==> config.mk <==
export PLATFORM = ihp-sg13g2
export DESIGN_NAME = regfile_port_arbiter
export DESIGN_NICKNAME = d
export VERILOG_FILES = /design/src/rtl/regfile_arb_pkg.sv /design/src/rtl/regfile_port_arbiter_rr_scan.sv /design/src/rtl/regfile_port_arbiter.sv
export SDC_FILE = /design/constraint.sdc
export NUM_CORES = 1
export LEC_CHECK = 0
export BUFFER_PORTS_ARGS = -buffer_cell sg13g2_buf_2
export CORE_ASPECT_RATIO = 1.1
export CORE_MARGIN = 20
export CORE_UTILIZATION = 50
export DETAILED_ROUTE_END_ITERATION = 8
export GPL_TIMING_DRIVEN = 0
export PLACE_DENSITY = 0.8
export SYNTH_ARGS = -nofsm -noshare
export SYNTH_HDL_FRONTEND = slang
export SYNTH_SLANG_ARGS = --single-unit
==> constraint.sdc <==
create_clock -name clk -period 3.3 [get_ports clk]
set_clock_uncertainty 0.05 [all_clocks]
set_input_delay 0.33 -clock clk [delete_from_list [all_inputs] [get_ports clk]]
set_output_delay 0.33 -clock clk [all_outputs]
set_load 0.01 [all_outputs]
==> src/rtl/regfile_arb_pkg.sv <==
// Shared encodings and default sizes for the register-file port arbiter.
package regfile_arb_pkg;

  localparam int DEF_NUM_REQ    = 4;
  localparam int DEF_DATA_WIDTH = 16;
  localparam int DEF_ADDR_WIDTH = 5;

  // Which register-file read port serves a granted read.
  typedef enum logic [1:0] {
    PORT_NONE = 2'd0,
    PORT_R1   = 2'd1,
    PORT_R2   = 2'd2
  } port_sel_t;

  // Wrap a rotated requester index back into 0..n-1.
  function automatic int wrap_idx(input int idx, input int n);
    return (idx >= n) ? (idx - n) : idx;
  endfunction

endpackage

==> src/rtl/regfile_port_arbiter_rr_scan.sv <==
// Rotating-priority scan: decides which requesters are granted this cycle
// and which read port each granted read uses, never pairing a write with a
// read of the same address.
module rr_scan
  import regfile_arb_pkg::*;
#(
  parameter int NUM_REQ    = DEF_NUM_REQ,
  parameter int ADDR_WIDTH = DEF_ADDR_WIDTH,
  parameter int PTR_W      = $clog2(DEF_NUM_REQ)
) (
  input  logic [NUM_REQ-1:0]            req_valid,
  input  logic [NUM_REQ-1:0]            req_we,
  input  logic [NUM_REQ*ADDR_WIDTH-1:0] req_addr,
  input  logic [PTR_W-1:0]              rr_ptr,
  output logic [NUM_REQ-1:0]            grant,
  output logic [2*NUM_REQ-1:0]          rd_port,
  output logic                          wr_gnt,
  output logic [PTR_W-1:0]              wr_idx,
  output logic [ADDR_WIDTH-1:0]         wr_addr,
  output logic                          rd1_used,
  output logic [ADDR_WIDTH-1:0]         rd1_addr,
  output logic                          rd2_used,
  output logic [ADDR_WIDTH-1:0]         rd2_addr,
  output logic                          any_gnt,
  output logic [PTR_W-1:0]              last_idx
);

  int                    idx;
  logic [ADDR_WIDTH-1:0] cur_addr;

  // Walk requesters from rr_ptr onward, handing out the write slot and the two read ports.
  always_comb begin
    grant    = '0;
    rd_port  = '0;
    wr_gnt   = 1'b0;
    wr_idx   = '0;
    wr_addr  = '0;
    rd1_used = 1'b0;
    rd1_addr = '0;
    rd2_used = 1'b0;
    rd2_addr = '0;
    any_gnt  = 1'b0;
    last_idx = '0;
    idx      = 0;
    cur_addr = '0;
    for (int k = 0; k < NUM_REQ; k++) begin
      idx      = wrap_idx(int'(rr_ptr) + k, NUM_REQ);
      cur_addr = req_addr[idx*ADDR_WIDTH +: ADDR_WIDTH];
      if (req_valid[idx]) begin
        if (req_we[idx]) begin
          // A write must not hit an address already being read this cycle.
          if (!wr_gnt && !(rd1_used && (rd1_addr == cur_addr))
                      && !(rd2_used && (rd2_addr == cur_addr))) begin
            grant[idx] = 1'b1;
            wr_gnt     = 1'b1;
            wr_idx     = PTR_W'(idx);
            wr_addr    = cur_addr;
            any_gnt    = 1'b1;
            last_idx   = PTR_W'(idx);
          end else begin
            grant[idx] = 1'b0;
          end
        end else if (wr_gnt && (wr_addr == cur_addr)) begin
          // Reading the address being written would collide; wait a cycle.
          grant[idx] = 1'b0;
        end else if (rd1_used && (rd1_addr == cur_addr)) begin
          grant[idx]         = 1'b1;
          rd_port[2*idx +: 2] = PORT_R1;
          any_gnt            = 1'b1;
          last_idx           = PTR_W'(idx);
        end else if (rd2_used && (rd2_addr == cur_addr)) begin
          grant[idx]         = 1'b1;
          rd_port[2*idx +: 2] = PORT_R2;
          any_gnt            = 1'b1;
          last_idx           = PTR_W'(idx);
        end else if (!rd1_used) begin
          grant[idx]         = 1'b1;
          rd_port[2*idx +: 2] = PORT_R1;
          rd1_used           = 1'b1;
          rd1_addr           = cur_addr;
          any_gnt            = 1'b1;
          last_idx           = PTR_W'(idx);
        end else if (!rd2_used) begin
          grant[idx]         = 1'b1;
          rd_port[2*idx +: 2] = PORT_R2;
          rd2_used           = 1'b1;
          rd2_addr           = cur_addr;
          any_gnt            = 1'b1;
          last_idx           = PTR_W'(idx);
        end else begin
          grant[idx] = 1'b0;
        end
      end else begin
        grant[idx] = 1'b0;
      end
    end
  end

endmodule

==> src/rtl/regfile_port_arbiter.sv <==
// Shares a 2-read/1-write register file among NUM_REQ requesters with
// round-robin priority and routes read data back to its owners.
module regfile_port_arbiter
  import regfile_arb_pkg::*;
#(
  parameter int NUM_REQ    = DEF_NUM_REQ,
  parameter int DATA_WIDTH = DEF_DATA_WIDTH,
  parameter int ADDR_WIDTH = DEF_ADDR_WIDTH
) (
  input  logic                          clk,
  input  logic                          resetn,
  input  logic [NUM_REQ-1:0]            req_valid,
  input  logic [NUM_REQ-1:0]            req_we,
  input  logic [NUM_REQ*ADDR_WIDTH-1:0] req_addr,
  input  logic [NUM_REQ*DATA_WIDTH-1:0] req_wdata,
  output logic [NUM_REQ-1:0]            req_ready,
  output logic [NUM_REQ-1:0]            rsp_valid,
  output logic [NUM_REQ*DATA_WIDTH-1:0] rsp_data,
  output logic [DATA_WIDTH-1:0]         rf_din,
  output logic [ADDR_WIDTH-1:0]         rf_wad1,
  output logic [ADDR_WIDTH-1:0]         rf_rad1,
  output logic [ADDR_WIDTH-1:0]         rf_rad2,
  output logic                          rf_wen1,
  output logic                          rf_ren1,
  output logic                          rf_ren2,
  input  logic [DATA_WIDTH-1:0]         rf_dout1,
  input  logic [DATA_WIDTH-1:0]         rf_dout2,
  input  logic                          rf_collision,
  output logic                          collision_err
);

  localparam int PTR_W = $clog2(NUM_REQ);

  logic [PTR_W-1:0]      rr_ptr_q, rr_ptr_d;
  port_sel_t             rsp_port_q [NUM_REQ];
  port_sel_t             rsp_port_d [NUM_REQ];
  logic                  collision_err_q, collision_err_d;

  logic [NUM_REQ-1:0]    scan_valid;
  logic [NUM_REQ-1:0]    grant;
  logic [2*NUM_REQ-1:0]  rd_port;
  logic                  wr_gnt;
  logic [PTR_W-1:0]      wr_idx;
  logic [ADDR_WIDTH-1:0] wr_addr;
  logic                  rd1_used, rd2_used;
  logic [ADDR_WIDTH-1:0] rd1_addr, rd2_addr;
  logic                  any_gnt;
  logic [PTR_W-1:0]      last_idx;

  // Nothing is granted while reset is held, so no partial grant can escape.
  assign scan_valid = req_valid & {NUM_REQ{resetn}};

  rr_scan #(
    .NUM_REQ   (NUM_REQ),
    .ADDR_WIDTH(ADDR_WIDTH),
    .PTR_W     (PTR_W)
  ) u_scan (
    .req_valid(scan_valid),
    .req_we   (req_we),
    .req_addr (req_addr),
    .rr_ptr   (rr_ptr_q),
    .grant    (grant),
    .rd_port  (rd_port),
    .wr_gnt   (wr_gnt),
    .wr_idx   (wr_idx),
    .wr_addr  (wr_addr),
    .rd1_used (rd1_used),
    .rd1_addr (rd1_addr),
    .rd2_used (rd2_used),
    .rd2_addr (rd2_addr),
    .any_gnt  (any_gnt),
    .last_idx (last_idx)
  );

  // Drive the register file from this cycle's grants; idle fields stay zero.
  always_comb begin
    req_ready = grant;
    rf_wen1   = wr_gnt;
    rf_wad1   = wr_addr;
    rf_ren1   = rd1_used;
    rf_rad1   = rd1_addr;
    rf_ren2   = rd2_used;
    rf_rad2   = rd2_addr;
    if (wr_gnt) begin
      rf_din = req_wdata[wr_idx*DATA_WIDTH +: DATA_WIDTH];
    end else begin
      rf_din = '0;
    end
  end

  // Next pointer follows the last granted requester; sticky collision flag.
  always_comb begin
    if (any_gnt) begin
      if (last_idx == PTR_W'(NUM_REQ - 1)) begin
        rr_ptr_d = '0;
      end else begin
        rr_ptr_d = last_idx + PTR_W'(1);
      end
    end else begin
      rr_ptr_d = rr_ptr_q;
    end
    collision_err_d = collision_err_q | rf_collision;
  end

  // Remember which read port each granted reader was given.
  always_comb begin
    for (int i = 0; i < NUM_REQ; i++) begin
      if (grant[i] && !req_we[i]) begin
        rsp_port_d[i] = port_sel_t'(rd_port[2*i +: 2]);
      end else begin
        rsp_port_d[i] = PORT_NONE;
      end
    end
  end

  // Steer the register file's read data to the requesters granted last cycle.
  always_comb begin
    rsp_valid = '0;
    rsp_data  = '0;
    for (int i = 0; i < NUM_REQ; i++) begin
      case (rsp_port_q[i])
        PORT_R1: begin
          rsp_valid[i]                         = 1'b1;
          rsp_data[i*DATA_WIDTH +: DATA_WIDTH] = rf_dout1;
        end
        PORT_R2: begin
          rsp_valid[i]                         = 1'b1;
          rsp_data[i*DATA_WIDTH +: DATA_WIDTH] = rf_dout2;
        end
        default: begin
          rsp_valid[i]                         = 1'b0;
          rsp_data[i*DATA_WIDTH +: DATA_WIDTH] = '0;
        end
      endcase
    end
  end

  assign collision_err = collision_err_q;

  // State registers with synchronous active-low reset.
  always_ff @(posedge clk) begin
    if (!resetn) begin
      rr_ptr_q        <= '0;
      collision_err_q <= 1'b0;
      for (int i = 0; i < NUM_REQ; i++) begin
        rsp_port_q[i] <= PORT_NONE;
      end
    end else begin
      rr_ptr_q        <= rr_ptr_d;
      collision_err_q <= collision_err_d;
      for (int i = 0; i < NUM_REQ; i++) begin
        rsp_port_q[i] <= rsp_port_d[i];
      end
    end
  end

endmodule
==> results of run 1 <==
==> placed cells by master, fill, tap and decap left out, types with 20 or more instances in the layout <==
cell | synthesis | final
and3_1 | 24 | 24
buf_2 | 32 | 271
buf_1 | 57 | 259
nor2b_1 | 37 | 34
a21oi_2 | 3 | 21
a22oi_1 | 93 | 93
o21ai_1 | 51 | 51
buf_4 | 6 | 20
a21o_1 | 26 | 25
xnor2_1 | 25 | 25
a21oi_1 | 49 | 31
nand3_1 | 31 | 31
nor3_1 | 39 | 29
inv_1 | 92 | 93
buf_8 | 9 | 37
nand2b_1 | 22 | 21
a221oi_1 | 32 | 32
nor2_1 | 58 | 47
mux2_1 | 52 | 47
nand2_1 | 51 | 46
and2_1 | 33 | 30
==> layer usage <==
layer,track usage (%),routed length [um],up-vias
Metal1,-,-,4324
Metal2,40.7,19200,4546
Metal3,21.2,17500,1102
Metal4,2.45,8140,35
Metal5,0,205,-
==> flip-flops by register name (all words and copies together) (netlist names) <==
name and count:
collision_err 1, rr_ptr_q 2, rsp_port_q 8
==> where the power goes <==
group / switching [mW] / internal [mW]
Clock: 0.0438 / 0.0682
Sequential: 0.0193 / 0.240
Combinational: 2.75 / 2.50
==> final cells by class <==
class / count / area share (%)
plain buffers: 93 / 7.55
clock buffers: 3 / 0.447
clock inverters: 1 / 0.0344
inverters: 94 / 3.34
multi-input cells: 717 / 53.4
flip-flops and latches: 11 / 3.42
tie cells: 11 / 0.504
repair buffers: 507 / 31.3
==> per-stage QoR <==
| step | util, % | std cells | instance area, um2 | hold WS (ns) | worst slack, ns |
|---|---|---|---|---|---|
| CTS | 74.9 | 1365 | 15100 | 0.280 | -0.374 |
| floorplan | - | 939 | 10400 | 0.278 | 0.0713 |
| finish | 78.8 | 1437 | 15800 | 0.284 | -0.642 |
| global route | 78.8 | 1437 | 15800 | 0.305 | -0.856 |
| detailed placement | 63.3 | 1208 | 12700 | 0.269 | -1.71 |
| global placement | 61.3 | 1153 | 12300 | 0.271 | -0.537 |
==> what timing repair did <==
action	in CTS	in global routing
gates resized for setup	180	49
pin swaps	59	61
endpoints found under the setup margin	48	45
setup buffers	170	94
gates cloned	0	0
==> critical path, delay by kind of cell, from the launching register on <==
family	cells	cell delay [ns]
AO/OA/AOI/OAI	7	0.97
XOR/XNOR	1	0.13
buffers and inverters	14	1.22
flip-flops	1	0.21
multiplexers	1	0.19
AND/OR/NAND/NOR	4	0.69
==> worst max path at each step <==
stage	to	slack, ns	depth (start not counted)
after floorplan	rf_din[10]	0.07	19
after global placement	rf_din[7]	-0.54	21
after detailed placement	rf_din[12]	-1.71	28
after CTS	rf_din[12]	-0.37	29
after global routing	rf_din[12]	-0.86	28
final	rf_din[15]	-0.64	27
==> logic make-up (layout without fill, tap and decap cells) <==
kind of cell	after synthesis	in the layout
AO/OA/AOI/OAI	255	255
XOR/XNOR	34	34
buffers and inverters	200	698
flip-flops	11	11
multiplexers	67	67
other	1	11
AND/OR/NAND/NOR	361	361
==> run_results.csv, run 1 <==
group,metric,value,unit
worst_setup_path,path_max_fanout,8,
clock_tree,cts_max_level,1,
min_path,hold_end,"collision_err",
floorplan,start_util,51.3,%
worst_setup_path,end_kind,"primary output",
global_routing,grt_max_degree,9,
logic_synthesis,synthXorXnorAreaFrac,4.79,%
timing,setup_violations,48,
worst_setup_path,cpPeakStageDelay,0.21,ns
global_routing,antenna_found_initial,0,
logic_synthesis,synth_compound_area_share,26.9,%
timing,fin_setup_tns,-24.18,ns
cells_and_area,syn2layout_area_growth,53.8,%
worst_setup_path,r2r_end,"rsp_port_q[3][1]",
worst_setup_path,arrival,3.56,ns
timing,hold_viol,0,
clock_tree,cts-buffers-inserted,3,
logic_synthesis,synth_top_area_cell,"a22oi_1",
logic_synthesis,postSynthAreaPerCell,11.1,um2
logic_synthesis,synth_most_common_cell,"a22oi_1",
route,viasPerCell,6.96,
floorplan,io_pins,234,
clock_tree,cts_tree,"done",
worst_setup_path,critPathKind,"register to primary output",
timing,min_period_over_period,119,%
clock_tree,holdBufCountCts,0,
global_routing,grt_pass1_vias,8411,
cells_and_area,seq_area,543,um2
clock_tree,cts.sinks,11,
cells_and_area,nNetsFinal,1565,
logic_synthesis,yosysWarnings,1,
floorplan,num_rows,39,
route,wl_per_cell,31.3,um
global_routing,grt_pass1_wl,59800,um
worst_setup_path,crit_path_start_kind,"register",
power_and_ir_drop,total_leakage_power,419,nW
route,vias,10007,
timing,tightest_slew,0.417,ns
cells_and_area,drive_above_1_share,29.9,%
run,cap_viol_max_count,0,
logic_synthesis,synth_common_cells,"93 x a22oi_1, 92 x inv_1, 58 x nor2_1, 57 x buf_1, 52 x mux2_1",
cells_and_area,fillCellCount,834,
status,violations,"setup timing",
logic_synthesis,synth_cell_type_count,40,
timing,finalWorstSetupSlack,-0.642,ns
min_path,hp-start,"collision_err",
worst_setup_path,r2r-start,"rr_ptr_q[1]",
timing,final_max_slew_viol_count,0,
min_path,hp-class,"register to register",
global_routing,grt_use_total,15.4,%
timing,relSlewSlack,83.4,%
logic_synthesis,synth_seq_area_share,5.23,%
timing,rsz0062_at_grt,"yes",
min_path,whs_path_depth,2,
worst_setup_path,crit_path_top_delay_cell,"dfrbpq_2",
clock_tree,path_clk_slew,0.03,ns
worst_setup_path,crit_start,"rr_ptr_q[1]",
timing,max_freq,0.254,GHz
global_routing,grt-ovfl-total,0,
cells_and_area,antenna_cells,0,
placed_design,hpwl,30500,um
logic_synthesis,synth_cells,929,
power_and_ir_drop,total_power,5.63,mW
logic_synthesis,muxShareOfSynthArea,14.7,%
clock_tree,root_buffer,"buf_8",
route,routed_wl,45000,um
clock_tree,clockBufferDepth,2,
power_and_ir_drop,p_per_area,355,nW/um2
logic_synthesis,synth_comb_area_leader,"simple AND/OR/NAND/NOR gates",
placed_design,portBuffers,214,
placed_design,gp_congestion,0.613,
route,first_iter_violations,1143,
route,ant_nets,0,
power_and_ir_drop,irDropWorstVdd,9890,uV
logic_synthesis,synthFlopType,"dfrbpq_1",
floorplan,core,20100,um2
timing,min_period,3.94,ns
floorplan,fp.dieW,177,um
route,drcViolationCount,0,
status,run_status,"complete, but fails checks",
timing,drv_fanout,0,
floorplan,die-area,33700,um2
worst_setup_path,r2r_cells,29,
logic_synthesis,ys_ff_latch,11,
worst_setup_path,reg2reg_setup_slack,-0.37,ns
worst_setup_path,crit_required,2.92,ns
floorplan,taps,0,
logic_synthesis,netlist_area,10300,um2
logic_synthesis,synth.area.top_cells,"a22oi_1 9.8%, mux2_1 9.2%, mux4_1 5.5%",
worst_setup_path,critical_path.most_common_cell,"buf_16",
cells_and_area,multi_input_area,8460,um2
logic_synthesis,synthSimpleGateAreaFrac,32.6,%
clock_tree,insertion_delay,0.13,ns
logic_synthesis,synth_top_area_share,9.79,%
floorplan,die_height,191,um
route,first_pass_iters,5,
Note: power is estimated with default switching activity, not from simulation.
==> inputs of run 2 (changes only) <==
==> constraint.sdc (replaced) <==
create_clock -name clk -period 3.3 [get_ports clk]
set_clock_uncertainty 0.05 [all_clocks]
set_input_delay 0.66 -clock clk [delete_from_list [all_inputs] [get_ports clk]]
set_output_delay 0.66 -clock clk [all_outputs]
set_load 0.01 [all_outputs]
==> run_results.csv, run 2 (synthesis gave the netlist of run 1 again) <==
group,metric,value,unit
clock_tree,path_clk_slew,0.03,ns
floorplan,die_height,191,um
timing,tightest_slew,0.429,ns
power_and_ir_drop,clkPwrFrac,1.9,%
cells_and_area,nNetsFinal,1531,
global_routing,grt-ovfl-total,0,
placed_design,place_area,13100,um2
route,drcViolationCount,0,
worst_setup_path,end_kind,"primary output",
min_path,whs_path_depth,2,
timing,relSlewSlack,82.9,%
clock_tree,cts.sinks,11,
timing,drv_fanout,0,
floorplan,num_rows,39,
cells_and_area,largest_reg_flops,8,
status,violations,"setup timing",
power_and_ir_drop,p_sw,2.70,mW
clock_tree,cts-buffers-inserted,3,
timing,max_freq,0.232,GHz
min_path,hold_end,"collision_err",
run,cap_viol_max_count,0,
cells_and_area,final_cells,1403,
power_and_ir_drop,pwr-share-seq,4.6,%
power_and_ir_drop,power.share.combinational,93.5,%
clock_tree,holdBufCountCts,0,
worst_setup_path,crit_start,"req_valid[2]",
placed_design,hpwl,29900,um
placed_design,dp_cells,1208,
power_and_ir_drop,p_per_area,343,nW/um2
floorplan,core,20100,um2
worst_setup_path,critical_path.most_common_cell,"buf_2",
cells_and_area,drive_above_1_share,30.3,%
power_and_ir_drop,total_leakage_power,409,nW
cells_and_area,final_util,79.6,%
floorplan,die-area,33700,um2
worst_setup_path,cpPeakStageDelay,0.22,ns
global_routing,grt_use_total,15.6,%
timing,hold_viol,0,
power_and_ir_drop,intPower,2.79,mW
placed_design,portBuffers,214,
power_and_ir_drop,swShare,49.2,%
cells_and_area,antenna_cells,0,
worst_setup_path,critPathKind,"input pin to primary output",
clock_tree,root_buffer,"buf_8",
global_routing,grt_pass1_vias,8474,
placed_design,preCtsSetupSlack,-1.92,ns
route,ant_nets,0,
clock_tree,clockBufferDepth,2,
route,vias,9521,
cells_and_area,mostFrequentLayoutCell,"buf_2",
global_routing,grt_max_degree,9,
timing,final_max_slew_viol_count,0,
timing,finalWorstSetupSlack,-1.01,ns
floorplan,taps,0,
status,run_status,"complete, but fails checks",
worst_setup_path,path_max_fanout,8,
min_path,hp-start,"collision_err",
worst_setup_path,r2r-start,"rr_ptr_q[0]",
route,wl_per_cell,30.1,um
global_routing,grt_pass1_wl,60700,um
min_path,hp-class,"register to register",
clock_tree,insertion_delay,0.12,ns
route,first_pass_iters,5,
timing,setup_violations,48,
placed_design,gp_congestion,0.613,
route,viasPerCell,6.79,
timing,fin_setup_tns,-35.00,ns
floorplan,fp.dieW,177,um
timing,min_period,4.31,ns
timing,rsz0062_at_grt,"yes",
global_routing,antenna_found_initial,0,
power_and_ir_drop,irDropWorstVdd,9900,uV
cells_and_area,layout_common_cells,"249 x buf_2, 224 x buf_1, 93 x a22oi_1, 92 x inv_1",
worst_setup_path,crit_path_start_kind,"input pin",
worst_setup_path,crit_path_top_delay_cell,"nor4_2",
worst_setup_path,r2r_cells,27,
route,routed_wl,42200,um
cells_and_area,syn2layout_area_growth,55.3,%
clock_tree,cts_max_level,1,
route,first_iter_violations,1004,
worst_setup_path,arrival,3.60,ns
worst_setup_path,r2r_end,"rr_ptr_q[0]",
timing,min_period_over_period,131,%
cells_and_area,largest_register,"rsp_port_q",
worst_setup_path,crit_required,2.59,ns
worst_setup_path,reg2reg_setup_slack,-0.23,ns
floorplan,io_pins,234,
floorplan,start_util,51.3,%
clock_tree,cts_tree,"done",
cells_and_area,design_area,16000,um2
## run 2: cell type report
type                       instances  area, um2
buffer                            98       1610
clock buffer                       3       70.8
clock inverter                     1       5.44
fill                             842       4090
inverter                          94        524
multi-input combinational        717       8440
sequential                        11        541
tie                               11       79.8
timing repair buffer             468       4740
## run 2: per-layer routing
layer / track usage (%) / wire length (um) / vias to the layer above / share of wire (%)
Metal2: 40.4 / 18800 / 4364 / 45
Metal5: 0 / 158 / - / 0.37
Metal4: 2.60 / 6180 / 25 / 15
Metal3: 22.0 / 17100 / 880 / 40
Metal1: - / - / 4252 / -
## run 2: what timing repair did
item                                   4_1_cts  5_1_grt
setup buffers                              194       54
endpoints found under the hold margin        0        0
pin swaps                                   65       57
setup endpoints to repair                   48       48
gates cloned                                 0        0
resized for setup                          152       60
## run 2: worst max-delay path: cells and delay by family
kind                      cells  cell delay (ns)
and+or+nand+nor               4             0.67
AOI/OAI and AO/OA             6             0.76
muxes                         2             0.28
buffers and inverters        11             0.98
xor gates and xnor gates      2             0.25
## run 2: worst max path at each step
| stage | cells after the start | slack [ns] | end |
|---|---|---|---|
| floorplan | 21 | -0.53 | rf_din[10] |
| CTS | 24 | -0.73 | rf_din[12] |
| global placement | 17 | -1.10 | req_ready[3] |
| finish | 25 | -1.01 | rf_din[10] |
| global route | 25 | -1.11 | rf_din[9] |
| detailed placement | 28 | -1.92 | rf_din[12] |
## run 2: power by group through the flow
stage / registers, mW / logic [mW] / clock network, mW
6_report: 0.254 / 5.14 / 0.102
5_1_grt: 0.257 / 5.41 / 0.107
4_1_cts: 0.249 / 4.63 / 0.102
3_5_place_dp: 0.250 / 3.94 / 0
3_3_place_gp: 0.250 / 3.77 / 0
2_1_floorplan: 0.248 / 2.69 / 0
## run 2: stage by stage
stage	hold slack, ns	power, mW
after floorplan	0.278	2.94
after global placement	0.271	4.02
after detailed placement	0.287	4.19
after CTS	0.299	4.98
after global routing	0.331	5.78
final	0.300	5.49
==> inputs of run 3 (changes only) <==
--- a/config.mk
+++ b/config.mk
@@ -5,10 +5,11 @@
 export SDC_FILE = /design/constraint.sdc
 export NUM_CORES = 1
 export LEC_CHECK = 0
+export ABC_AREA = 1
 export BUFFER_PORTS_ARGS = -buffer_cell sg13g2_buf_2
 export CORE_ASPECT_RATIO = 1.1
 export CORE_MARGIN = 20
-export CORE_UTILIZATION = 50
+export CORE_UTILIZATION = 49
 export DETAILED_ROUTE_END_ITERATION = 8
 export GPL_TIMING_DRIVEN = 0
 export PLACE_DENSITY = 0.8
==> run_results.csv, run 3 <==
group,metric,value,unit
cells_and_area,largest_reg_flops,8,
route,viasPerCell,6.19,
global_routing,antenna_found_initial,0,
route,vias,9582,
timing,rsz0062_at_grt,"yes",
min_path,hp-start,"collision_err",
global_routing,grt_pass1_wl,54300,um
timing,finalWorstSetupSlack,-1.58,ns
logic_synthesis,postSynthAreaPerCell,9.71,um2
power_and_ir_drop,power.share.combinational,94.9,%
route,wirelength_metal2,19000,um
global_routing,grt_max_degree,9,
min_path,hp-class,"register to register",
floorplan,io_pins,234,
route,first_pass_iters,5,
cells_and_area,design_area,15300,um2
timing,tightest_slew,0.364,ns
logic_synthesis,synth_common_cells,"254 x nand2_1, 105 x o21ai_1, 92 x nor2_1, 86 x nand3_1, 85 x inv_1",
timing,min_period,4.88,ns
cells_and_area,fillCellCount,852,
floorplan,die-area,33000,um2
route,ant_nets,0,
clock_tree,path_clk_slew,0.03,ns
floorplan,die_height,188,um
global_routing,grt_use_total,14.1,%
logic_synthesis,synth_top_area_cell,"nand2_1",
timing,min_period_over_period,148,%
global_routing,grt-ovfl-total,0,
floorplan,taps,0,
worst_setup_path,crit_path_top_delay_cell,"nand3_1",
timing,fin_setup_tns,-56.41,ns
placed_design,portBuffers,232,
logic_synthesis,ys_ff_latch,11,
worst_setup_path,critical_path.most_common_cell,"buf_1",
route,metal3_length,17100,um
placed_design,gp_congestion,0.617,
power_and_ir_drop,total_leakage_power,400,nW
worst_setup_path,end_kind,"register",
clock_tree,holdBufCountCts,0,
route,drcViolationCount,0,
cells_and_area,nNetsFinal,1675,
clock_tree,cts-buffers-inserted,3,
cells_and_area,mostFrequentLayoutCell,"buf_2",
power_and_ir_drop,p_per_area,456,nW/um2
cells_and_area,seq_area,543,um2
cells_and_area,drive_above_1_share,35.8,%
logic_synthesis,synth_cell_type_count,33,
timing,max_freq,0.205,GHz
route,first_iter_violations,1164,
power_and_ir_drop,clkPwrFrac,1.4,%
global_routing,grt_pass1_vias,7678,
power_and_ir_drop,intPower,3.28,mW
cells_and_area,largest_register,"rsp_port_q",
status,violations,"setup timing",
worst_setup_path,crit_path_start_kind,"input pin",
placed_design,hpwl,28700,um
clock_tree,cts_max_level,1,
floorplan,start_util,50.8,%
logic_synthesis,yosysWarnings,1,
floorplan,fp.dieW,175,um
status,run_status,"complete, but fails checks",
clock_tree,clockBufferDepth,2,
power_and_ir_drop,p_sw,3.71,mW
floorplan,core,19300,um2
run,cap_viol_max_count,0,
cells_and_area,multi_input_area,7970,um2
worst_setup_path,critPathKind,"input pin to register",
power_and_ir_drop,swShare,53.0,%
logic_synthesis,synth_seq_area_share,5.49,%
logic_synthesis,synth.area.top_cells,"nand2_1 19%, o21ai_1 9.7%, nand3_1 8.0%",
worst_setup_path,reg2reg_setup_slack,-1.52,ns
floorplan,num_rows,38,
placed_design,place_area,12500,um2
cells_and_area,antenna_cells,0,
clock_tree,cts.sinks,11,
timing,hold_viol,0,
timing,setup_violations,48,
route,routed_wl,43400,um
worst_setup_path,crit_required,3.25,ns
worst_setup_path,path_max_fanout,8,
clock_tree,root_buffer,"buf_8",
worst_setup_path,r2r-start,"rr_ptr_q[0]",
clock_tree,cts_tree,"done",
timing,relSlewSlack,85.5,%
timing,final_max_slew_viol_count,0,
clock_tree,insertion_delay,0.12,ns
worst_setup_path,cpPeakStageDelay,0.20,ns
cells_and_area,layout_common_cells,"262 x buf_2, 258 x buf_1, 212 x nand2_1, 105 x o21ai_1, 97 x nand2_2",
logic_synthesis,synth_most_common_cell,"nand2_1",
timing,drv_fanout,0,
cells_and_area,syn2layout_area_growth,56.0,%
logic_synthesis,netlist_area,9810,um2
power_and_ir_drop,irDropWorstVdd,15100,uV
route,wl_per_cell,28.1,um
logic_synthesis,synthFlopType,"dfrbpq_1",
logic_synthesis,synth_cells,1011,
logic_synthesis,synth_top_area_share,18.8,%
worst_setup_path,arrival,4.83,ns
power_and_ir_drop,pwr-share-seq,3.7,%
worst_setup_path,crit_start,"req_we[3]",
route,metal4_length,7130,um
-- run 3: layout make-up --
cell class                 instances  share of cell area [%]
inverter                          97                    4.02
sequential                        11                    3.54
tie                               11                   0.522
buffer                            64                    7.04
timing repair buffer             526                    32.3
multi-input combinational        834                    52.1
clock inverter                     1                  0.0356
clock buffer                       3                   0.462
-- run 3: path summary, 6_finish.rpt --
kind | endpoint | cells past startpoint
setup / recovery | rsp_port_q[2][1] | 49
hold / removal | collision_err | 2
hold reg to reg | collision_err | 2
setup reg to reg | rsp_port_q[2][1] | 51
-- run 3: stage by stage --
stage	std cells	worst slack [ns]	util, %	hold WS (ns)	power (mW)
after global placement	1253	-1.07	62.9	0.250	5.05
after CTS	1446	-1.08	73.7	0.266	6.23
after global routing	1547	-1.66	79.3	0.306	7.38
after detailed placement	1301	-2.56	64.7	0.258	5.27
final	1547	-1.58	79.3	0.267	6.99
after floorplan	1021	-0.507	-	0.254	3.69
-- run 3: power groups by stage --
stage | logic, mW | clock network, mW | registers (mW)
floorplan | 3.44 | 0 | 0.256
global placement | 4.79 | 0 | 0.259
detailed placement | 5.01 | 0 | 0.259
CTS | 5.87 | 0.101 | 0.260
global route | 7.01 | 0.105 | 0.261
finish | 6.63 | 0.0988 | 0.259
-- run 3: layer usage --
| layer | part of all wire, % | track usage [%] | up-vias |
|---|---|---|---|
| Metal1 | - | - | 4329 |
| Metal2 | 44 | 36.1 | 4305 |
| Metal3 | 39 | 21.1 | 891 |
| Metal4 | 16 | 1.23 | 57 |
| Metal5 | 0.50 | 0 | - |
-- run 3: worst max-delay path, delay by kind of cell --
family	cells	cell delay [ns]
AND/OR/NAND/NOR	19	1.59
buffers and inverters	27	2.31
AO/OA/AOI/OAI	3	0.29
-- run 3: timing repair --
item,4_1_cts,5_1_grt
setup buffers,161,148
hold endpoints to repair,0,0
gates resized for setup,117,82
endpoints found under the setup margin,48,48
pin swaps,60,83
-- run 3: cells by family (layout without fill, tap and decap cells) --
| family | count (synthesis) | count (layout) | synth area share (%) |
|---|---|---|---|
| simple gates | 621 | 621 | 55.2 |
| compound gates | 195 | 195 | 19.8 |
| buf+inv | 165 | 691 | 16.8 |
| xor+xnor | 18 | 18 | 2.66 |
| flops | 11 | 11 | 5.49 |
| other cells | 1 | 11 | 0.0740 |
